This run uses the ASAP7 PDK with modified .lib files. The gates' delay, capacitance and power values were changed, so the results differ from those of the original ASAP7. The other PDK files (.lef, .gds, wire RC) are unchanged.

## config.mk

```make
export PLATFORM = asap7
export DESIGN_NAME = iq_stream_serializer
export DESIGN_NICKNAME = d
export VERILOG_FILES = /design/src/rtl/dsp_stream_pkg.sv /design/src/rtl/iq_frame_slot.sv /design/src/rtl/iq_stream_serializer.sv
export SDC_FILE = /design/constraint.sdc
export NUM_CORES = 1
export LEC_CHECK = 0
export ABC_AREA = 1
export BUFFER_PORTS_ARGS = -buffer_cell BUFx2_ASAP7_75t_R
export CORE_MARGIN = 0.75
export CORE_UTILIZATION = 55
export CORNER = TC
export CTS_CLUSTER_SIZE = 24
export DETAILED_ROUTE_END_ITERATION = 10
export PLACE_DENSITY = 0.87
export SYNTH_ARGS = -nofsm -noshare
export SYNTH_HDL_FRONTEND = slang
export SYNTH_HIERARCHICAL = 1
export SYNTH_MINIMUM_KEEP_SIZE = 0
export SYNTH_SLANG_ARGS = --single-unit
export TC_NLDM_LIB_FILES = /design/modified/asap7sc7p5t_AO_RVT_TT_nldm_211120.lib /design/modified/asap7sc7p5t_INVBUF_RVT_TT_nldm_220122.lib /design/modified/asap7sc7p5t_OA_RVT_TT_nldm_211120.lib /design/modified/asap7sc7p5t_SIMPLE_RVT_TT_nldm_211120.lib /design/modified/asap7sc7p5t_SEQ_RVT_TT_nldm_220123.lib
```

## constraint.sdc

```tcl
# times in ps, capacitances in fF
create_clock -name sample_clk -period 380 [get_ports sample_clk]
set_input_delay 38 -clock sample_clk [delete_from_list [all_inputs] [get_ports sample_clk]]
set_output_delay 38 -clock sample_clk [all_outputs]
set_load 5 [all_outputs]
```

## src/rtl/dsp_stream_pkg.sv

```systemverilog
// Shared types and sizing helpers for the IQ sample-stream blocks.
package dsp_stream_pkg;

    typedef enum logic [1:0] {
        ST_IDLE = 2'd0,
        ST_SEND = 2'd1,
        ST_GAP  = 2'd2
    } state_t;

    // Words per burst: one I and one Q per channel.
    function automatic int unsigned burst_len(input int unsigned n_ch);
        return 2 * n_ch;
    endfunction

    function automatic int unsigned idx_width(input int unsigned n_ch);
        return (2 * n_ch > 2) ? $clog2(2 * n_ch) : 1;
    endfunction

    // Bit offset of channel k inside a packed bus of dw-wide words.
    function automatic int unsigned ch_lsb(input int unsigned k, input int unsigned dw);
        return k * dw;
    endfunction

endpackage

```

## src/rtl/iq_frame_slot.sv

```systemverilog
// One captured I/Q frame with a valid flag; load takes priority over clear.
module iq_frame_slot #(
    parameter int unsigned FW = 124
) (
    input  logic          clk,
    input  logic          rst_n,
    input  logic          load,
    input  logic          clear,
    input  logic [FW-1:0] load_i,
    input  logic [FW-1:0] load_q,
    output logic [FW-1:0] frame_i,
    output logic [FW-1:0] frame_q,
    output logic          valid
);

    always_ff @(posedge clk or negedge rst_n) begin
        if (!rst_n) begin
            frame_i <= '0;
            frame_q <= '0;
            valid   <= 1'b0;
        end else if (load) begin
            frame_i <= load_i;
            frame_q <= load_q;
            valid   <= 1'b1;
        end else if (clear) begin
            valid <= 1'b0;
        end
    end

endmodule

```

## src/rtl/iq_stream_serializer.sv

```systemverilog
// Serializes N_CH parallel I/Q pairs into bursts I0,Q0,I1,Q1,... on one bus,
// with a one-deep pending queue and an optional idle gap between bursts.
module iq_stream_serializer
    import dsp_stream_pkg::*;
#(
    parameter int unsigned DW   = 31,
    parameter int unsigned N_CH = 4,
    parameter int unsigned GAP  = 0
) (
    input  logic                 sample_clk,
    input  logic                 sample_rst_n,
    input  logic                 strobe_in,
    input  logic [N_CH*DW-1:0]   i_in,
    input  logic [N_CH*DW-1:0]   q_in,
    input  logic                 ovf_clr,
    output logic [DW-1:0]        stream_out,
    output logic                 strobe_out,
    output logic                 frame_start,
    output logic                 busy,
    output logic [7:0]           ovf_cnt
);

    localparam int unsigned FW       = N_CH * DW;
    localparam int unsigned BURST    = burst_len(N_CH);
    localparam int unsigned IW       = idx_width(N_CH);
    localparam logic [IW-1:0] LAST   = IW'(BURST - 1);
    localparam logic [3:0] GAP_LAST  = 4'((GAP > 0) ? GAP - 1 : 0);

    state_t          state;
    logic [IW-1:0]   widx;
    logic [3:0]      gcnt;

    logic [FW-1:0]   shad_i, shad_q, pend_i, pend_q, src_i, src_q;
    logic            shad_valid, pend_valid;
    logic            last_word, last_gap, consume, start, from_pend;
    logic            pend_load, pend_clear, shad_clear, drop;
    logic            stay_active, nxt_pend_valid;
    logic [IW-1:0]   nidx;
    logic [DW-1:0]   next_word;

    iq_frame_slot #(.FW(FW)) u_shadow (
        .clk     (sample_clk),
        .rst_n   (sample_rst_n),
        .load    (start),
        .clear   (shad_clear),
        .load_i  (src_i),
        .load_q  (src_q),
        .frame_i (shad_i),
        .frame_q (shad_q),
        .valid   (shad_valid)
    );

    iq_frame_slot #(.FW(FW)) u_pending (
        .clk     (sample_clk),
        .rst_n   (sample_rst_n),
        .load    (pend_load),
        .clear   (pend_clear),
        .load_i  (i_in),
        .load_q  (q_in),
        .frame_i (pend_i),
        .frame_q (pend_q),
        .valid   (pend_valid)
    );

    // Burst sequencing decisions; consume marks the cycle a queued frame may start.
    always_comb begin
        last_word      = 1'b0;
        last_gap       = 1'b0;
        consume        = 1'b0;
        from_pend      = 1'b0;
        start          = 1'b0;
        pend_load      = 1'b0;
        pend_clear     = 1'b0;
        shad_clear     = 1'b0;
        drop           = 1'b0;
        stay_active    = 1'b0;
        nxt_pend_valid = 1'b0;
        src_i          = i_in;
        src_q          = q_in;
        nidx           = widx + IW'(1);

        last_word = (state == ST_SEND) && (widx == LAST);
        last_gap  = (GAP > 0) && (state == ST_GAP) && (gcnt == GAP_LAST);
        consume   = (GAP == 0) ? last_word : last_gap;
        from_pend = consume && pend_valid;
        start     = ((state == ST_IDLE) && strobe_in) || (consume && (pend_valid || strobe_in));

        if (strobe_in && (state != ST_IDLE)) begin
            if (!pend_valid)  pend_load = !consume;
            else if (consume) pend_load = 1'b1;
            else              drop      = 1'b1;
        end
        pend_clear = from_pend && !pend_load;
        shad_clear = consume && !start;

        if (from_pend) begin
            src_i = pend_i;
            src_q = pend_q;
        end
        next_word = DW'((nidx[0] ? shad_q : shad_i) >> ch_lsb(32'(nidx) >> 1, DW));

        stay_active = start
                   || ((state == ST_SEND) && !(last_word && (GAP == 0)))
                   || ((state == ST_GAP) && !last_gap);
        nxt_pend_valid = pend_load || (pend_valid && !pend_clear);
    end

    always_ff @(posedge sample_clk or negedge sample_rst_n) begin
        if (!sample_rst_n) begin
            state       <= ST_IDLE;
            widx        <= '0;
            gcnt        <= '0;
            stream_out  <= '0;
            strobe_out  <= 1'b0;
            frame_start <= 1'b0;
            busy        <= 1'b0;
            ovf_cnt     <= '0;
        end else begin
            busy        <= stay_active || nxt_pend_valid;
            frame_start <= 1'b0;

            if (ovf_clr)                        ovf_cnt <= '0;
            else if (drop && (ovf_cnt != 8'hFF)) ovf_cnt <= ovf_cnt + 8'd1;

            if (start) begin
                state       <= ST_SEND;
                widx        <= '0;
                gcnt        <= '0;
                stream_out  <= src_i[DW-1:0];
                strobe_out  <= 1'b1;
                frame_start <= 1'b1;
            end else begin
                case (state)
                    ST_SEND: begin
                        if (last_word) begin
                            state      <= (GAP > 0) ? ST_GAP : ST_IDLE;
                            gcnt       <= '0;
                            stream_out <= '0;
                            strobe_out <= 1'b0;
                        end else begin
                            widx       <= nidx;
                            stream_out <= shad_valid ? next_word : '0;
                            strobe_out <= shad_valid;
                        end
                    end
                    ST_GAP: begin
                        if (last_gap) state <= ST_IDLE;
                        else          gcnt  <= gcnt + 4'd1;
                    end
                    default: begin
                        state      <= ST_IDLE;
                        stream_out <= '0;
                        strobe_out <= 1'b0;
                    end
                endcase
            end
        end
    end

endmodule
```

## asap7_excerpts/config.mk

```make
# Excerpt of asap7/config.mk
# A value set with ?= is a default, which the design's own settings replace.
export DONT_USE_CELLS          = *x1p*_ASAP7* *xp*_ASAP7*
export DONT_USE_CELLS          += SDF* ICG*
export PLACE_DENSITY ?= 0.60
export MIN_ROUTING_LAYER       ?= M2
export MIN_CLK_ROUTING_LAYER   ?= M4
export MAX_ROUTING_LAYER       ?= M7
```

## asap7_excerpts/tech.lef

```lef
# Excerpt of asap7/lef/asap7_tech_1x_201209.lef
LAYER M1
  TYPE ROUTING ;
  DIRECTION VERTICAL ;
  PITCH 0.036 ;
  WIDTH 0.018 ;
END M1
LAYER M2
  TYPE ROUTING ;
  DIRECTION HORIZONTAL ;
  WIDTH 0.018 ;
  PITCH 0.045 0.036 ;
END M2
LAYER M3
  TYPE ROUTING ;
  DIRECTION VERTICAL ;
  PITCH 0.036 ;
  WIDTH 0.018 ;
END M3
LAYER M4
  TYPE ROUTING ;
  DIRECTION HORIZONTAL ;
  PITCH 0.048 ;
  WIDTH 0.024 ;
END M4
LAYER M5
  TYPE ROUTING ;
  DIRECTION VERTICAL ;
  PITCH 0.048 ;
  WIDTH 0.024 ;
END M5
LAYER M6
  TYPE ROUTING ;
  DIRECTION HORIZONTAL ;
  PITCH 0.064 ;
  WIDTH 0.032 ;
END M6
LAYER M7
  TYPE ROUTING ;
  DIRECTION VERTICAL ;
  PITCH 0.064 ;
  WIDTH 0.032 ;
  TYPE ROUTING ;
  DIRECTION VERTICAL ;
END M7
# Excerpt of asap7/lef/asap7sc7p5t_28_R_1x_220121a.lef
SITE asap7sc7p5t
  CLASS CORE ;
  SIZE 0.054 BY 0.270 ;
END asap7sc7p5t
```

## asap7_excerpts/setRC.tcl

```tcl
# Excerpt of asap7/setRC.tcl
# Resistance in kohm and capacitance in fF, per um of wire. Final timing uses extracted values instead.
set_layer_rc -layer M2 -resistance 4.62311E-02 -capacitance 1.84542E-01
set_layer_rc -layer M3 -resistance 3.63251E-02 -capacitance 1.53955E-01
set_layer_rc -layer M4 -resistance 2.03083E-02 -capacitance 1.89434E-01
set_layer_rc -layer M5 -resistance 1.93005E-02 -capacitance 1.71593E-01
set_layer_rc -layer M6 -resistance 1.18619E-02 -capacitance 1.76146E-01
set_layer_rc -layer M7 -resistance 1.25311E-02 -capacitance 1.47030E-01
set_wire_rc -signal -resistance 3.23151E-02 -capacitance 1.73323E-01
set_wire_rc -clock -resistance 5.13971E-02 -capacitance 1.44549E-01
```

## asap7_excerpts/modified/cells.lib

```liberty
/* modified .lib: these are not the original PDK's values */
/* Excerpt of the modified library that the flow read. It holds, for a selection of cell families,
   the type with the most total area after synthesis of the first run. It also covers part of the
   worst setup path after layout of the first run. Delay tables are given for some arcs of that
   path, cut to the rows and columns near its slews and loads. The other tables are samples, cut to
   their first index points. All files have the units and conditions of the first. Everything else
   is left out. */
/* /design/modified/asap7sc7p5t_AO_RVT_TT_nldm_211120.lib (modified) */
library (asap7sc7p5t_AO_RVT_TT_nldm_211120) {
  delay_model : table_lookup;
  capacitive_load_unit (1,ff);
  leakage_power_unit : "1pW";
  time_unit : "1ps";
  voltage_unit : "1V";
  nom_voltage : 0.7;
  lu_table_template (delay_template_7x7_x1) {
    variable_1 : input_net_transition;
    variable_2 : total_output_net_capacitance;
  }
  cell (AO21x1_ASAP7_75t_R) {
    area : 0.08748;
    leakage_power () {
      value : 135.893;
    }
    pin (Y) {
      direction : output;
      function : "(A1 * A2) + (B)";
      timing () {
        related_pin : "A1";
        timing_sense : positive_unate;
        timing_type : combinational;
        cell_rise (delay_template_7x7_x1) {
          index_1 ("5, 10, 20");
          index_2 ("0.72, 1.44, 2.88");
          values ( \
            "15.9871, 19.1249, 24.8267", \
            "17.0494, 20.1857, 25.8823", \
            "19.0007, 22.1403, 27.8485" \
          );
        }
      }
    }
    pin (A1) {
      direction : input;
      capacitance : 0.606067;
    }
    pin (A2) {
      direction : input;
      capacitance : 0.621322;
    }
    pin (B) {
      direction : input;
      capacitance : 0.622103;
    }
  }
}
/* /design/modified/asap7sc7p5t_INVBUF_RVT_TT_nldm_220122.lib (modified) */
library (asap7sc7p5t_INVBUF_RVT_TT_nldm_211120) {
  lu_table_template (delay_template_7x7_x1) {
    variable_1 : input_net_transition;
    variable_2 : total_output_net_capacitance;
  }
  power_lut_template (power_template_7x7_x1) {
    variable_1 : input_transition_time;
    variable_2 : total_output_net_capacitance;
  }
  cell (BUFx12f_ASAP7_75t_R) {
    area : 0.26244;
    leakage_power () {
      value : 793.989;
    }
    pin (Y) {
      direction : output;
      function : "A";
    }
    pin (A) {
      direction : input;
      capacitance : 2.06173;
    }
  }
  cell (BUFx3_ASAP7_75t_R) {
    area : 0.08748;
    pin (Y) {
      direction : output;
      function : "A";
      timing () {
        related_pin : "A";
        timing_sense : positive_unate;
        timing_type : combinational;
        cell_rise (delay_template_7x7_x1) {
          index_1 ("20, 40, 80");
          index_2 ("11.52, 23.04");
          values ( \
            "43.7991, 63.1617", \
            "50.6873, 70.0292", \
            "59.803, 79.1809" \
          );
        }
      }
    }
    pin (A) {
      direction : input;
      capacitance : 0.554039;
    }
  }
  cell (CKINVDCx16_ASAP7_75t_R) {
    area : 0.4374;
    pin (Y) {
      direction : output;
      function : "!A";
      timing () {
        related_pin : "A";
        timing_sense : negative_unate;
        timing_type : combinational;
        cell_rise (delay_template_7x7_x1) {
          index_1 ("5, 10, 20");
          index_2 ("23.04, 46.08, 92.16");
          values ( \
            "9.57431, 15.0428, 25.9504", \
            "11.0942, 16.6128, 27.4613", \
            "14.2352, 19.8613, 30.7908" \
          );
        }
      }
    }
    pin (A) {
      direction : input;
      capacitance : 8.20476;
    }
  }
  cell (INVx1_ASAP7_75t_R) {
    area : 0.04374;
    leakage_power () {
      value : 37.8575;
    }
    pin (Y) {
      direction : output;
      function : "!A";
      internal_power () {
        related_pin : "A";
        rise_power (power_template_7x7_x1) {
          index_1 ("5, 10, 20");
          index_2 ("0.72, 1.44, 2.88");
          values ( \
            "0.105771, 0.108539, 0.110408", \
            "0.101126, 0.103737, 0.104537", \
            "0.0994975, 0.101148, 0.104429" \
          );
        }
      }
    }
    pin (A) {
      direction : input;
      capacitance : 0.533138;
    }
  }
}
/* /design/modified/asap7sc7p5t_OA_RVT_TT_nldm_211120.lib (modified) */
library (asap7sc7p5t_OA_RVT_TT_nldm_211120) {
  lu_table_template (delay_template_7x7_x1) {
    variable_1 : input_net_transition;
    variable_2 : total_output_net_capacitance;
  }
  cell (OAI21x1_ASAP7_75t_R) {
    area : 0.11664;
    leakage_power () {
      value : 168.102;
    }
    pin (Y) {
      direction : output;
      function : "(!A1 * !A2) + (!B)";
      timing () {
        related_pin : "A1";
        timing_sense : negative_unate;
        timing_type : combinational;
        cell_rise (delay_template_7x7_x1) {
          index_1 ("5, 10, 20");
          index_2 ("0.72, 1.44, 2.88");
          values ( \
            "13.3278, 17.004, 24.3", \
            "15.2847, 18.9978, 26.3399", \
            "19.3438, 23.2497, 30.6172" \
          );
        }
      }
    }
    pin (A1) {
      direction : input;
      capacitance : 1.12352;
    }
    pin (A2) {
      direction : input;
      capacitance : 0.962022;
    }
    pin (B) {
      direction : input;
      capacitance : 1.2632;
    }
  }
}
/* /design/modified/asap7sc7p5t_SIMPLE_RVT_TT_nldm_211120.lib (modified) */
library (asap7sc7p5t_SIMPLE_RVT_TT_nldm_211120) {
  lu_table_template (delay_template_7x7_x1) {
    variable_1 : input_net_transition;
    variable_2 : total_output_net_capacitance;
  }
  power_lut_template (power_template_7x7_x1) {
    variable_1 : input_transition_time;
    variable_2 : total_output_net_capacitance;
  }
  cell (AND2x2_ASAP7_75t_R) {
    area : 0.08748;
    leakage_power () {
      value : 128.816;
    }
    pin (Y) {
      direction : output;
      function : "(A * B)";
    }
    pin (A) {
      direction : input;
      capacitance : 0.401161;
    }
    pin (B) {
      direction : input;
      capacitance : 0.436847;
    }
  }
  cell (AND3x2_ASAP7_75t_R) {
    area : 0.10206;
    pin (Y) {
      direction : output;
      function : "(A * B * C)";
      timing () {
        related_pin : "A";
        timing_sense : positive_unate;
        timing_type : combinational;
        cell_fall (delay_template_7x7_x1) {
          index_1 ("5, 10");
          index_2 ("1.44, 2.88, 5.76");
          values ( \
            "22.5078, 26.5454, 33.5766", \
            "25.0666, 29.1063, 36.1513" \
          );
        }
      }
    }
    pin (A) {
      direction : input;
      capacitance : 0.49008;
    }
    pin (B) {
      direction : input;
      capacitance : 0.457168;
    }
    pin (C) {
      direction : input;
      capacitance : 0.484815;
    }
  }
  cell (NAND2x1_ASAP7_75t_R) {
    area : 0.08748;
    leakage_power () {
      value : 114.044;
    }
    pin (Y) {
      direction : output;
      function : "(!A) + (!B)";
      timing () {
        related_pin : "B";
        timing_sense : negative_unate;
        timing_type : combinational;
        cell_rise (delay_template_7x7_x1) {
          index_1 ("10, 20, 40");
          index_2 ("0.72, 1.44");
          values ( \
            "10.0604, 13.0369", \
            "13.1753, 16.6121", \
            "17.5981, 22.2872" \
          );
        }
      }
      internal_power () {
        related_pin : "B";
        rise_power (power_template_7x7_x1) {
          index_1 ("5, 10, 20");
          index_2 ("0.72, 1.44, 2.88");
          values ( \
            "0.207468, 0.215721, 0.222405", \
            "0.199306, 0.205772, 0.213251", \
            "0.191231, 0.196151, 0.203604" \
          );
        }
      }
    }
    pin (A) {
      direction : input;
      capacitance : 1.19812;
    }
    pin (B) {
      direction : input;
      capacitance : 1.1983;
    }
  }
  cell (NOR2x1_ASAP7_75t_R) {
    area : 0.08748;
    leakage_power () {
      value : 68.9328;
    }
    pin (Y) {
      direction : output;
      function : "(!A * !B)";
    }
    pin (A) {
      direction : input;
      capacitance : 0.941278;
    }
    pin (B) {
      direction : input;
      capacitance : 0.956149;
    }
  }
  cell (NOR2x2_ASAP7_75t_R) {
    area : 0.1458;
    pin (Y) {
      direction : output;
      function : "(!A * !B)";
      timing () {
        related_pin : "A";
        timing_sense : negative_unate;
        timing_type : combinational;
        cell_fall (delay_template_7x7_x1) {
          index_1 ("10, 20, 40, 80");
          index_2 ("2.88, 5.76");
          values ( \
            "17.552, 24.1049", \
            "22.3394, 28.9209", \
            "29.798, 38.0716", \
            "39.7978, 51.3207" \
          );
        }
      }
    }
    pin (A) {
      direction : input;
      capacitance : 1.81494;
    }
    pin (B) {
      direction : input;
      capacitance : 1.92778;
    }
  }
  cell (OR3x1_ASAP7_75t_R) {
    area : 0.08748;
    leakage_power () {
      value : 85.9443;
    }
    pin (Y) {
      direction : output;
      function : "(A) + (B) + (C)";
      timing () {
        related_pin : "A";
        timing_sense : positive_unate;
        timing_type : combinational;
        cell_rise (delay_template_7x7_x1) {
          index_1 ("5, 10");
          index_2 ("0.72, 1.44");
          values ( \
            "18.0944, 22.2564", \
            "20.3733, 24.5275" \
          );
        }
      }
    }
    pin (A) {
      direction : input;
      capacitance : 0.644745;
    }
    pin (B) {
      direction : input;
      capacitance : 0.602838;
    }
    pin (C) {
      direction : input;
      capacitance : 0.603149;
    }
  }
  cell (TIEHIx1_ASAP7_75t_R) {
    area : 0.04374;
    leakage_power () {
      value : 0.719003;
    }
    pin (H) {
      direction : output;
      function : "1";
    }
  }
  cell (XOR2x2_ASAP7_75t_R) {
    area : 0.16038;
    leakage_power () {
      value : 141.184;
    }
    pin (Y) {
      direction : output;
      function : "(A * !B) + (!A * B)";
      timing () {
        related_pin : "A";
        timing_sense : positive_unate;
        timing_type : combinational;
        when : "!B";
        cell_rise (delay_template_7x7_x1) {
          index_1 ("5, 10, 20");
          index_2 ("1.44, 2.88");
          values ( \
            "25.981, 30.3872", \
            "27.3415, 31.7448", \
            "29.8643, 34.247" \
          );
        }
      }
    }
    pin (A) {
      direction : input;
      capacitance : 1.01292;
    }
    pin (B) {
      direction : input;
      capacitance : 1.06923;
    }
  }
}
/* /design/modified/asap7sc7p5t_SEQ_RVT_TT_nldm_220123.lib (modified) */
library (asap7sc7p5t_SEQ_RVT_TT_nldm_220123) {
  lu_table_template (delay_template_7x7) {
    variable_1 : input_net_transition;
    variable_2 : total_output_net_capacitance;
  }
  power_lut_template (passive_power_template_7x1) {
    variable_1 : input_transition_time;
  }
  cell (DFFASRHQNx1_ASAP7_75t_R) {
    area : 0.37908;
    leakage_power () {
      value : 308.754;
    }
    pin (QN) {
      direction : output;
      function : "IQN";
      timing () {
        related_pin : "CLK";
        timing_sense : non_unate;
        timing_type : rising_edge;
        cell_rise (delay_template_7x7) {
          index_1 ("20, 40");
          index_2 ("0.72, 1.44, 2.88, 5.76");
          values ( \
            "49.6022, 54.1801, 61.6826, 74.0934", \
            "54.5118, 59.0757, 66.5878, 79.0021" \
          );
        }
      }
    }
    pin (CLK) {
      direction : input;
      capacitance : 0.462899;
      internal_power () {
        when : "(!D * !RESETN * !SETN * !QN)";
        rise_power (passive_power_template_7x1) {
          index_1 ("5, 10, 20");
          values ( \
            "0.224292, 0.221851, 0.217752" \
          );
        }
      }
    }
    pin (D) {
      direction : input;
      capacitance : 0.561679;
    }
    pin (RESETN) {
      direction : input;
      capacitance : 0.73979;
    }
    pin (SETN) {
      direction : input;
      capacitance : 1.07945;
    }
    ff (IQN,IQNN) {
      clear : "!SETN";
      clocked_on : "CLK";
      next_state : "!D";
      preset : "!RESETN";
    }
  }
}
```

Results with the modified .lib:
==> Word-level counts from Yosys, hierarchy flattened <==
Cells that the tools add are included.
{ "totals": {"word_cells": 81, "in_bits": 252, "regBits": 545} }
{ "classes": {"addsub": 2, "shift": 1, "n_mux": 29, "n_mul": 1, "n_eq_ne": 7, "reduce_logical": 28} }
{ "ops": {"columns": ["cell", "n"], "rows": [
  ["$mux 124", 3],
  ["$shr 124x7->31", 1],
  ["$mux 31", 3],
  ["$pmux 31 s2", 1],
  ["$mux 8", 2],
  ["$mux 1", 13],
  ["$logic_and 1x1->1", 10],
  ["$reduce_bool 2->1", 5],
  ["$mux 3", 3],
  ["$add 8x1->8 const B", 1],
  ["$ne 8x8->1 const B", 1],
  ["$mul 2x5->7 const B", 1],
  ["$logic_or 1x1->1", 6],
  ["$logic_not 1->1", 4],
  ["$mux 2", 2],
  ["$pmux 2 s2", 1],
  ["$reduce_and 2->1", 2],
  ["$add 3x1->3 const B", 1],
  ["$eq 3x3->1 const B", 1],
  ["$ne 3x3->1 const B", 1],
  ["$eq 2x1->1 const B", 1],
  ["$eq 2x2->1 const B", 1],
  ["$logic_not 2->1", 1],
  ["$ne 2x1->1 const B", 1],
  ["2 further kinds", 2]
]} }

==> Logic depth before layout (Yosys ltp) <==
Gate-level depths: netlist of the first run.
{ "depth": {"word_depth": 11, "mapped_depth": 14, "ltp_nobuf": 9} }

==> Hierarchy <==
The synthesis of the first run kept the hierarchy.
{ "modules_own_cells": {"columns": ["mod", "instances", "area_each_um2", "seq_area_each_um2", "cells_each"], "rows": [
  ["iq_frame_slot", 2, 187.805, 94.391, 1300],
  ["iq_stream_serializer", 1, 114.366, 17.438, 1107]
]} }

==> Worst setup path after synthesis of the first run <==
OpenSTA, ideal clock, no wires.
{ "synth_timing": {"path_type": "register -> register", "startpoint": "reg widx[1]", "endpoint": "reg u_pending.frame_q[34]", "setup_ps": 18.6, "period_less_slack_ps": 424.7, "stages_incl_launch_ff": 15, "setup_slack_ps": -44.7, "arrival_ps": 406.1, "required_ps": 361.4, "cell_sequence": "DFFASRHQNx1 > BUFx3 > NOR2x2 > NAND3x2 > NOR2x2 > INVx1 > BUFx2 > NAND2x1 > AND3x1 > BUFx6f > INVx6 > BUFx12f > BUFx12f > NAND2x2 > NAND2x2"} }
{ "synth_between": {"elab_chain_len": 5, "word_cells_on_any_way": 6, "classes_between": "eq/ne (1); mux (3); reduce/logical (2)"} }
{ "synth_lines": {"columns": ["item", "line", "source"], "rows": [
  ["start: declaration", "iq_stream_serializer.sv:30", "logic [IW-1:0] widx;"],
  ["start signal: assignment", "iq_stream_serializer.sv:141", "widx <= nidx;"],
  ["$eq 3x3->1 *", "iq_stream_serializer.sv:82", "last_word = (state == ST_SEND) && (widx == LAST);"],
  ["$logic_and 1x1->1 *", "iq_stream_serializer.sv:82", null],
  ["$mux 1 / $logic_not 1->1 (equally long branches)", "iq_stream_serializer.sv:90, iq_stream_serializer.sv:89", null],
  ["$mux 1 *", "iq_stream_serializer.sv:89", "if (!pend_valid) pend_load = !consume;"],
  ["$mux 1 *", "iq_stream_serializer.sv:88", "if (strobe_in && (state != ST_IDLE)) begin"],
  ["via pend_load", "iq_stream_serializer.sv:36", "logic pend_load, pend_clear, shad_clear, drop;"],
  ["end signal: assignment", "iq_frame_slot.sv:23", "frame_q <= load_q;"],
  ["end: declaration", "iq_frame_slot.sv:12", "output logic [FW-1:0] frame_q,"]
]} }
The timed path passes the listed nets; every way through them passes the cells marked *.
A chain may end at the register's enable or synchronous reset.

==> Final worst setup path of the first run <==
{ "layout_timing": {"startpoint": "reg widx[0]", "endpoint": "reg u_pending.frame_i[5]"} }
{ "layout_between": {"elab_chain_len": 5, "word_cells_on_any_way": 6, "classes_between": "eq/ne (1); mux (3); reduce/logical (2)"} }
{ "layout_lines": {"columns": ["item", "line", "source"], "rows": [
  ["$eq 3x3->1 *", "iq_stream_serializer.sv:82", null],
  ["$logic_and 1x1->1 *", "iq_stream_serializer.sv:82", null],
  ["$mux 1 / $logic_not 1->1 (equally long branches)", "iq_stream_serializer.sv:90, iq_stream_serializer.sv:89", null],
  ["$mux 1 *", "iq_stream_serializer.sv:89", null],
  ["$mux 1 *", "iq_stream_serializer.sv:88", null],
  ["via pend_load", "iq_stream_serializer.sv:36", null],
  ["end signal: assignment", "iq_frame_slot.sv:22", "frame_i <= load_i;"],
  ["end: declaration", "iq_frame_slot.sv:11", "output logic [FW-1:0] frame_i,"]
]} }
Marks and branches as above.

==> Use of the excerpt's cells after synthesis of the first run <==
{ "synth_cells_by_type": {"columns": ["cell_type", "n", "total_area_um2"], "rows": [
  ["DFFASRHQNx1", 544, 206.220],
  ["NAND2x1", 1389, 121.510],
  ["INVx1", 590, 25.807],
  ["AO21x1", 257, 22.482],
  ["AND2x2", 220, 19.246],
  ["BUFx12f", 52, 13.647],
  ["OAI21x1", 65, 7.582],
  ["OR3x1", 32, 2.799],
  ["BUFx3", 11, 0.962],
  ["NOR2x1", 10, 0.875],
  ["XOR2x2", 3, 0.481],
  ["NOR2x2", 2, 0.292],
  ["TIEHIx1", 3, 0.131],
  ["other types (13)", 529, 67.943],
  ["total", 3707, 489.975]
]} }

==> Worst setup path after layout of the first run, arc by arc <==
Extracted parasitics: loads include the wires, and delays are computed at the effective capacitance, not at the whole load.
{ "layout_path_start": {"path_type": "register -> register", "launch_clk_at_ps": 129.3} }
{ "layout_path_arcs": {"columns": ["cell_type", "pins", "edges", "wire_delay_in_ps", "input_slew_ps", "load_cap_fF", "cell_delay_ps", "out_arrival_ps"], "rows": [
  ["DFFASRHQNx1", "CLK->QN", "rise->rise", 0.0, 21.4, 2.40, 59.4, 188.8],
  ["NOR2x2", "A->Y", "rise->fall", 0.2, 31.2, 3.59, 28.2, 217.2],
  ["NAND3x2", "C->Y", "fall->rise", 0.5, 30.1, 4.64, 30.0, 247.7],
  ["NOR2x2", "B->Y", "rise->fall", 0.2, 35.4, 3.87, 28.1, 276.0],
  ["INVx5", "A->Y", "fall->rise", 0.4, 30.9, 1.87, 9.6, 285.9],
  ["NAND2x1", "B->Y", "rise->fall", 0.1, 10.2, 0.61, 7.8, 293.8],
  ["AND3x2", "A->Y", "fall->fall", 0.0, 8.8, 4.47, 32.2, 326.1],
  ["BUFx6f", "A->Y", "fall->fall", 0.3, 27.4, 8.27, 34.2, 360.6],
  ["CKINVDCx16", "A->Y", "fall->rise", 0.7, 19.2, 83.94, 19.9, 381.1],
  ["BUFx3", "A->Y", "rise->rise", 17.2, 74.6, 15.62, 64.6, 463.0],
  ["NAND2x2", "B->Y", "rise->fall", 2.4, 67.1, 1.75, 16.0, 481.4],
  ["NAND2x1", "B->Y", "fall->rise", 0.3, 19.9, 1.10, 14.9, 496.6]
]} }
{ "layout_capture": {"arrival_ps": 496.7, "required_ps": 489.3, "setup_slack_ps": -7.4} }

Results with the modified .lib:
==> impl_metrics.tcl, run 1 <==
set metrics [dict create \
    status "finished with violations" \
    failed_checks "negative setup slack" \
    final_antenna_net_count 0 \
    hold_viol 0 \
    coreArea_sq_um 839 \
    dpl.hpwl_mm 7.75 \
    place.gp.congestion 0.589 \
    final_nets 5526 \
    slowest_delay_ps 65 \
    grt_max_degree 65 \
    final-max-slew-violation-count 0 \
    timing.fmax_ghz 2.58 \
    synthesis.instances 3516 \
    core.rowCount 107 \
    timing_worst_setup_path_type "flop to flop" \
    worst_clock_skew_ps 14.5 \
    leakage_nw 456 \
    totalNegativeSetupSlack_ps -41.5 \
    layout_setup_ws_ps -7.39 \
    actual_transition_at_the_worst_max_transition_pin_ps 166 \
    die_x_um 30.6 \
    critical-path-slowest-cell "BUFx3_ASAP7_75t_R" \
    filler_cell_count 3404 \
    drt_first_iter_violations 817 \
    power.combinational.fraction 0.654 \
    post_drt_wl_per_cell_um 2.39 \
    h-tree-depth 1 \
    layout_commonest_cell "BUFx2_ASAP7_75t_R" \
    critPathTopFamily "simple AND/OR/NAND/NOR gates" \
    route.detailed.drc 0 \
    layoutNonFillerInstCount 5565 \
    int_power_w 0.00536 \
    fin_total_pwr_w 0.0106 \
    vias 37800 \
    overflow 0 \
    rsz0062_at_grt "true" \
    die_area_sq_um 935 \
    max_fo_critical_path 44 \
    layout.cells.most_common_list "1267 x BUFx2_ASAP7_75t_R, 1175 x NAND2x1_ASAP7_75t_R, 553 x INVx1_ASAP7_75t_R" \
    worst_slew_margin_rel 0.481 \
    grt_usage 0.164 \
    clockRootBuffer "BUFx8_ASAP7_75t_R" \
    area.growth.synth_to_final_pct 29.1 \
    seqPwrFrac 0.227 \
    yosys_warnings 34 \
    die_height_um 30.6 \
    switching_share 0.496 \
    grt_pass1_vias 34800 \
    numClockSinks 513 \
    number_of_diodes_added_for_antenna_fixing 0 \
    syn_area_sq_um 465 \
    global_route_wire_length_before_repair_mm 19.3 \
    drive_above_1_share 0.385 \
    cp_num_buf_inv 4 \
    numPlacedInstances 4536 \
    path_clk_slew_ps 22 \
    setup_viol_count_final 16 \
    io-pin-count 294 \
    clk_latency_ps 134 \
    shortest_clock_period_the_worst_path_allows_after_layout_ps 387 \
    cp-start-kind "flop" \
    cts-root-to-sink-buffers 3 \
    hold_class "input port to flop" \
    cp_data_arrival_time_ps 497 \
    cts_buffers 31 \
    syn_area_per_cell_sq_um 0.132 \
    max_cap_violation_count 0 \
    drt-pass1-iter-count 4 \
    floorplan.initialDensity 0.554 \
    viasPerCell 6.79 \
    power_per_cell_area_mw_per_mm2 17700 \
    tritoncts "done" \
    finalCritPeriodShare 1.02 \
    total_switching_power_w 0.00527 \
    placement.io_buffers 293 \
    ir_drop_uv 7940 \
    routed_wl_mm 13.3 \
    critical_path_cell_sequence "NOR2x2 > NAND3x2 > NOR2x2 > INVx5 > NAND2x1 > AND3x2 > BUFx6f > CKINVDCx16 > BUFx3 > NAND2x2 > NAND2x1" \
    required_time_reported_for_the_critical_path_endpoint_ps 489 \
    setup.worst_path.end_class "flop" \
    power_frac_clock 0.119 \
]
-- metrics by stage --
step                hold WS, ps  instance area, sq um   util  worst slack [ps]
floorplan                  19.4                   494      -             -19.6
global placement           51.3                   514  0.612             0.718
detailed placement         51.9                   514  0.612             -3.13
CTS                       -28.4                   594  0.708              4.53
global route              0.165                   600  0.715             -16.9
finish                     3.43                   600  0.715             -7.39
-- worst paths after layout --
path                                 from               endpoint  slack [ps]  cells past startpoint
setup / recovery                  widx[0]   u_pending/frame_i[5]          -7                     11
hold / removal                   i_in[84]  u_pending/frame_i[84]           3                      6
hold reg to reg            u_shadow/valid         u_shadow/valid          54                      1
setup reg to reg                  widx[0]   u_pending/frame_i[5]          -7                     11
min in group asynchronous    sample_rst_n  u_pending/frame_q[19]          22                      5
max in group asynchronous    sample_rst_n   u_shadow/frame_i[83]         269                      5
-- repair_timing --
action,4_1_cts,5_1_grt
endpoints found under the setup margin,64,225
setup buffers,0,1
endpoints found under the hold margin,573,33
hold buffers,919,53
pin swaps,0,1
-- per-layer routing --
metal | up-vias | part of all wire | GRT usage | routed length [um]
M5 | 8 | 0.046 | 0.0421 | 608
M7 | - | 0.00045 | 0 | 6
M3 | 3675 | 0.52 | 0.356 | 6890
M6 | 4 | 0.00023 | 0 | 3
M4 | 451 | 0.14 | 0.0344 | 1860
M2 | 20200 | 0.29 | 0.367 | 3910
M1 | 13400 | - | - | -
-- power groups by stage --
stage	clock [W]	combinational, W	sequential [W]
2_1_floorplan	0	0.00592	0.00238
3_3_place_gp	0	0.00638	0.00241
3_5_place_dp	0	0.00644	0.00242
4_1_cts	0.00123	0.00667	0.00239
5_1_grt	0.00129	0.00715	0.00244
6_report	0.00126	0.00696	0.00242
-- final cells by class --
cell class / instances / area [sq um] / share of cell area
Clock inverter: 18 / 2.60 / 0.00432
Tap cell: 268 / 7.81 / 0.0130
Tie cell: 513 / 22.4 / 0.0374
Sequential cell: 513 / 194 / 0.324
Clock buffer: 38 / 10.1 / 0.0169
Inverter: 561 / 25.3 / 0.0421
Timing Repair Buffer: 1417 / 113 / 0.189
Multi-Input combinational cell: 2237 / 225 / 0.374
-- worst reg2reg max path: cells and delay by family (launching register included) --
family	cells	stage delay [ps]
simple gates	7	161
buf+inv	4	147
flops	1	59
-- state kept, by name (all words and copies together) (netlist names) --
name               count
u_pending/frame_i    124
u_pending/frame_q    124
u_shadow/frame_q     124
u_shadow/frame_i      93
stream_out            31
ovf_cnt                8
widx                   3
busy                   1
frame_start            1
state                  1
strobe_out             1
u_pending/valid        1
u_shadow/valid         1
Note: power is estimated with default switching activity, not from simulation.
==> run 2: changes to the inputs <==
--- a/config.mk
+++ b/config.mk
@@ -7,12 +7,14 @@
 export LEC_CHECK = 0
 export ABC_AREA = 1
 export BUFFER_PORTS_ARGS = -buffer_cell BUFx2_ASAP7_75t_R
+export CELL_PAD_IN_SITES_DETAIL_PLACEMENT = 1
+export CELL_PAD_IN_SITES_GLOBAL_PLACEMENT = 1
 export CORE_MARGIN = 0.75
-export CORE_UTILIZATION = 55
+export CORE_UTILIZATION = 44
 export CORNER = TC
 export CTS_CLUSTER_SIZE = 24
 export DETAILED_ROUTE_END_ITERATION = 10
-export PLACE_DENSITY = 0.87
+export PLACE_DENSITY = 0.86
 export SYNTH_ARGS = -nofsm -noshare
 export SYNTH_HDL_FRONTEND = slang
 export SYNTH_HIERARCHICAL = 1
Results with the modified .lib:
==> run 2 against run 1 <==
Compared with the run above: the run still ends with negative setup slack unresolved; flip-flop and latch count unchanged; die area is 24% higher; worst hold slack better by 6.5 ps; sequential power barely moved; sequential share of layout area grew 0.42 points.
==> impl_metrics.tcl, run 2 (synthesized netlist as in run 1, its figures left out) <==
set metrics [dict create \
    cpMostUsedCell "NAND2x1_ASAP7_75t_R" \
    path_clk_slew_ps 21 \
    cts_buffers 35 \
    hold_class "input port to flop" \
    setup.worst_path.end_class "flop" \
    dpl.hpwl_mm 8.53 \
    core.rowCount 120 \
    min-delay-start "q_in[10]" \
    number_of_diodes_added_for_antenna_fixing 0 \
    rsz0062_at_grt "true" \
    coreArea_sq_mm 0.00105 \
    failed_checks "negative setup slack" \
    setup_viol_count_final 159 \
    filler_cell_count 7677 \
    worst_clock_skew_ps 12.1 \
    viasPerCell 6.84 \
    cts-root-to-sink-buffers 3 \
    hold_viol 0 \
    global_route_wire_length_before_repair_mm 21.0 \
    worst_slew_margin_rel 0.235 \
    multiInputGateArea_sq_um 225 \
    die_area_sq_mm 0.00116 \
    power_per_cell_area_mw_per_mm2 18600 \
    hold_slack_ps 9.97 \
    slowest_delay_ps 68 \
    clk_latency_ps 123 \
    layout_setup_ws_ps -51.4 \
    layout_cell_area_excl_fill_sq_um 593 \
    drive_above_1_share 0.363 \
    actual_transition_at_the_worst_max_transition_pin_ps 245 \
    dr_wl_m3_mm 7.97 \
    layout_commonest_cell "NAND2x1_ASAP7_75t_R" \
    max_fo_critical_path 59 \
    critical-path-slowest-cell "BUFx6f_ASAP7_75t_R" \
    overflow 0 \
    worstReg2RegEnd "u_shadow/frame_i[37]" \
    totalNegativeSetupSlack_ps -3738 \
    grt_pass1_vias 35200 \
    vias 37000 \
    cp-start-kind "flop" \
    min_delay_worst_endpoint "u_pending/frame_q[10]" \
    die_x_um 34.0 \
    post_drt_wl_per_cell_um 2.74 \
    timing_worst_setup_path_type "flop to flop" \
    critical_path_cell_sequence "NOR2x2 > BUFx6f > AO21x2 > NAND2x1 > INVx4 > CKINVDCx16 > BUFx6f > NAND2x1 > NAND2x1" \
    floorplan.initialDensity 0.442 \
    tritoncts "done" \
    finalCritPeriodShare 1.14 \
    placement.io_buffers 293 \
    m4_length_mm 1.53 \
    cp_data_arrival_time_ps 530 \
    drt-m2-wl_mm 4.83 \
    hold_path_depth 6 \
    timing.fmax_ghz 2.32 \
    final-max-slew-violation-count 0 \
    required_time_reported_for_the_critical_path_endpoint_ps 478 \
    finish.utilization 0.564 \
    grt_max_degree 75 \
    die_height_um 34.0 \
    area.sequential_sq_um 194 \
    r2r_cells 9 \
    grt_usage 0.147 \
    area.growth.synth_to_final_pct 27.4 \
    ir_drop_uv 7290 \
    status "finished with violations" \
    reg_to_reg_start "widx[1]" \
    io-pin-count 294 \
    h-tree-depth 2 \
    clockRootBuffer "BUFx8_ASAP7_75t_R" \
    detailed_place.area_sq_um 515 \
    max_cap_violation_count 0 \
    leakage_nw 459 \
    place.gp.congestion 0.577 \
    largestRegisters "u_pending/frame_i x124, u_pending/frame_q x124, u_shadow/frame_q x124" \
    numClockSinks 513 \
    route.detailed.drc 0 \
    routed_wl_mm 14.8 \
    final_antenna_net_count 0 \
    shortest_clock_period_the_worst_path_allows_after_layout_ps 431 \
    drt_first_iter_violations 645 \
    setup.reg_to_reg.worst_slack_ps -51 \
    final_nets 5338 \
    layout.cells.most_common_list "1175 x NAND2x1_ASAP7_75t_R, 1077 x BUFx2_ASAP7_75t_R, 553 x INVx1_ASAP7_75t_R" \
    drt-pass1-iter-count 5 \
]
==> run 2: power breakdown <==
part	internal, W	total [W]	switching, W
logic	0.00270	0.00726	0.00456
registers	0.00219	0.00243	0.000242
clock network	0.000740	0.00135	0.000610
==> run 2: timing repair <==
action,in CTS,in global routing
setup buffers,0,4
gates cloned,0,6
resized for setup,3,112
endpoints found under the setup margin,28,290
pin swaps,0,10
hold endpoints to repair,561,0
hold buffers,773,0
==> run 2: how the worst max path moves through the flow <==
stage	from	end	slack, ps	cells after the start
after floorplan	widx[0]	u_pending/frame_q[34]	-20	14
after global placement	widx[1]	u_pending/frame_q[76]	-0.08	10
after detailed placement	widx[1]	u_pending/frame_q[73]	-3	10
after CTS	widx[1]	u_pending/frame_i[15]	0.2	11
after global routing	widx[1]	u_shadow/frame_i[37]	-38	9
final	widx[1]	u_shadow/frame_i[37]	-51	9
==> run 2: through the flow <==
stage          worst slack [ps]  cells  power (W)
2_1_floorplan             -19.6   4026    0.00831
3_3_place_gp            -0.0789   4568    0.00889
3_5_place_dp              -2.96   4568    0.00899
4_1_cts                   0.235   5400     0.0105
5_1_grt                   -38.4   5409     0.0113
6_report                  -51.4   5409     0.0110
==> run 2: layer usage <==
metal / up-vias / track usage / part of all wire
M5: 6 / 0.0311 / 0.031
M1: 13100 / - / -
M6: 0 / 0 / 0.000068
M2: 20900 / 0.316 / 0.33
M7: - / 0 / 0
M3: 2684 / 0.332 / 0.54
M4: 373 / 0.0320 / 0.10
==> run 2: final cells by class <==
class / instances / share of cell area
multi-input combinational: 2237 / 0.380
sequential: 513 / 0.328
timing repair buffer: 1224 / 0.174
inverter: 561 / 0.0430
tie: 513 / 0.0379
clock buffer: 52 / 0.0209
tap: 301 / 0.0148
clock inverter: 7 / 0.00145
timing repair inverter: 1 / 0.000197
==> run 2: critical path: cells and delay by family (launching register included) <==
kind / cells / cell delay, ps
AOI/OAI and AO/OA: 1 / 30
buffers and inverters: 4 / 150
DFF: 1 / 59
and+or+nand+nor: 4 / 88
==> run 3: changes to the inputs <==
--- a/config.mk
+++ b/config.mk
@@ -15,6 +15,7 @@
 export CTS_CLUSTER_SIZE = 24
 export DETAILED_ROUTE_END_ITERATION = 10
 export PLACE_DENSITY = 0.86
+export SETUP_SLACK_MARGIN = 2.0
 export SYNTH_ARGS = -nofsm -noshare
 export SYNTH_HDL_FRONTEND = slang
 export SYNTH_HIERARCHICAL = 1
Results with the modified .lib:
==> run 3 against run 2 <==
Compared with the run above: the run still ends with negative setup slack unresolved; routed wire length down 2.0%; clock skew is 0.58 ps higher; non-clock buffer count increased by 2; fmax shrank 0.47%; via count decreased by 0.74%; first-iteration DRC count is 8.2% higher; highest routed layer is now M5; largest power group unchanged; cell area about the same; combinational power barely moved; critical path depth stayed put.
==> impl_metrics.tcl, run 3 (synthesized netlist as in run 1, its figures left out) <==
set metrics [dict create \
    tritoncts "done" \
    layout_setup_ws_ps -53.4 \
    grt_pass1_vias 35000 \
    numClockSinks 513 \
    placement.io_buffers 293 \
    max_cap_violation_count 0 \
    cts_buffers 35 \
    slowest_delay_ps 71 \
    number_of_diodes_added_for_antenna_fixing 0 \
    final_antenna_net_count 0 \
    routed_wl_mm 14.5 \
    actual_transition_at_the_worst_max_transition_pin_ps 260 \
    route.detailed.drc 0 \
    cts-root-to-sink-buffers 3 \
    cpMostUsedCell "NAND2x2_ASAP7_75t_R" \
    floorplan.initialDensity 0.442 \
    largestRegisters "u_pending/frame_i x124, u_pending/frame_q x124, u_shadow/frame_q x124" \
    power_per_cell_area_mw_per_mm2 18600 \
    drive_above_1_share 0.363 \
    grt_max_degree 75 \
    setup.reg_to_reg.worst_slack_ps -53 \
    die_height_um 34.0 \
    detailed_place.area_sq_um 515 \
    cp-start-kind "flop" \
    vias 36700 \
    overflow 0 \
    required_time_reported_for_the_critical_path_endpoint_ps 478 \
    max_fo_critical_path 59 \
    grt_usage 0.147 \
    timing.fmax_ghz 2.31 \
    final-max-slew-violation-count 0 \
    setup_viol_count_final 183 \
    worst_clock_skew_ps 12.6 \
    layout.cells.most_common_list "1174 x NAND2x1_ASAP7_75t_R, 1074 x BUFx2_ASAP7_75t_R, 553 x INVx1_ASAP7_75t_R" \
    hold_class "input port to flop" \
    coreArea_sq_mm 0.00105 \
    worst_slew_margin_rel 0.187 \
    dpl.hpwl_mm 8.53 \
    layout_commonest_cell "NAND2x1_ASAP7_75t_R" \
    path_clk_slew_ps 23 \
    clockRootBuffer "BUFx8_ASAP7_75t_R" \
    finalCritPeriodShare 1.14 \
    critical-path-slowest-cell "BUFx6f_ASAP7_75t_R" \
    timing_worst_setup_path_type "flop to flop" \
    failed_checks "negative setup slack" \
    hold_viol 0 \
    leakage_nw 457 \
    rsz0062_at_grt "true" \
    setup.worst_path.end_class "flop" \
    place.gp.congestion 0.577 \
    viasPerCell 6.79 \
    fin_total_pwr_w 0.0110 \
    cp_data_arrival_time_ps 531 \
    h-tree-depth 2 \
    shortest_clock_period_the_worst_path_allows_after_layout_ps 433 \
    die_area_sq_mm 0.00116 \
    ir_drop_uv 7320 \
    post_drt_wl_per_cell_um 2.68 \
    status "finished with violations" \
    critical_path_cell_sequence "NOR2x2 > BUFx3 > AO21x1 > NAND2x2 > INVx4 > CKINVDCx16 > BUFx6f > NAND2x2 > NAND2x2" \
    totalNegativeSetupSlack_ps -5618 \
    cp_num_buf_inv 4 \
    layout_cell_area_excl_fill_sq_um 592 \
    final_nets 5340 \
    global_route_wire_length_before_repair_mm 21.0 \
    core.rowCount 120 \
    area.growth.synth_to_final_pct 27.4 \
    clk_latency_ps 124 \
    filler_cell_count 7684 \
    critPathTopFamily "buffers and inverters" \
    drt-pass1-iter-count 6 \
    die_x_um 34.0 \
    io-pin-count 294 \
    drt_first_iter_violations 698 \
]
[run 3: worst reg2reg max path, stage by stage (launching register included)]
cell and delay (ps):
DFFASRHQNx1_ASAP7_75t_R 59, NOR2x2_ASAP7_75t_R 29, BUFx3_ASAP7_75t_R 38, AO21x1_ASAP7_75t_R 36, NAND2x2_ASAP7_75t_R 28, INVx4_ASAP7_75t_R 22, CKINVDCx16_ASAP7_75t_R 18, BUFx6f_ASAP7_75t_R 153
NAND2x2_ASAP7_75t_R 17, NAND2x2_ASAP7_75t_R 13
[run 3: worst paths after layout]
kind	cells past startpoint	end	from
setup / recovery	9	u_shadow/frame_q[36]	widx[1]
hold / removal	6	u_pending/frame_q[99]	q_in[99]
setup reg to reg	9	u_shadow/frame_q[36]	widx[1]
hold reg to reg	1	u_shadow/valid	u_shadow/valid
max in group asynchronous	4	u_shadow/frame_q[79]	sample_rst_n
min in group asynchronous	4	u_pending/frame_q[101]	sample_rst_n
[run 3: where the power goes]
part           switching (W)  internal [W]
clock network       0.000605      0.000740
logic                0.00454       0.00269
registers           0.000236       0.00219
total                0.00538       0.00562
[run 3: what timing repair did]
item,4_1_cts,5_1_grt
hold endpoints to repair,561,0
hold buffers,770,0
setup buffers,0,10
cloned,0,4
resized for setup,5,102
setup endpoints to repair,44,331
pin swaps,0,10
[run 3: layout make-up]
class                   count  area, sq um  area share
inverters                 561         25.5      0.0430
repair inverters            1       0.0583   0.0000984
clock buffers              52         12.4      0.0209
clock inverters             7        0.860     0.00145
tie cells                 513         22.4      0.0379
flip-flops and latches    513          194       0.328
multi-input cells        2237          225       0.380
well taps                 301         8.78      0.0148
repair buffers           1226          103       0.173
[run 3: per-stage QoR]
step | worst slack, ps | hold WS (ps) | util | instances
after detailed placement | -2.96 | 54.2 | 0.490 | 4568
after floorplan | -19.6 | 19.4 | - | 4026
final | -53.4 | 8.90 | 0.563 | 5411
after CTS | 0.966 | 0.142 | 0.556 | 5397
after global routing | -29.9 | 1.95 | 0.563 | 5411
after global placement | -0.0789 | 51.3 | 0.490 | 4568
[run 3: layer usage]
metal	GRT usage	wire length [um]	vias up
M6	0	0	0
M2	0.317	4740	20700
M4	0.0306	1450	325
M5	0.0293	438	0
M3	0.334	7860	2620
M1	-	-	13100
M7	0	0	-
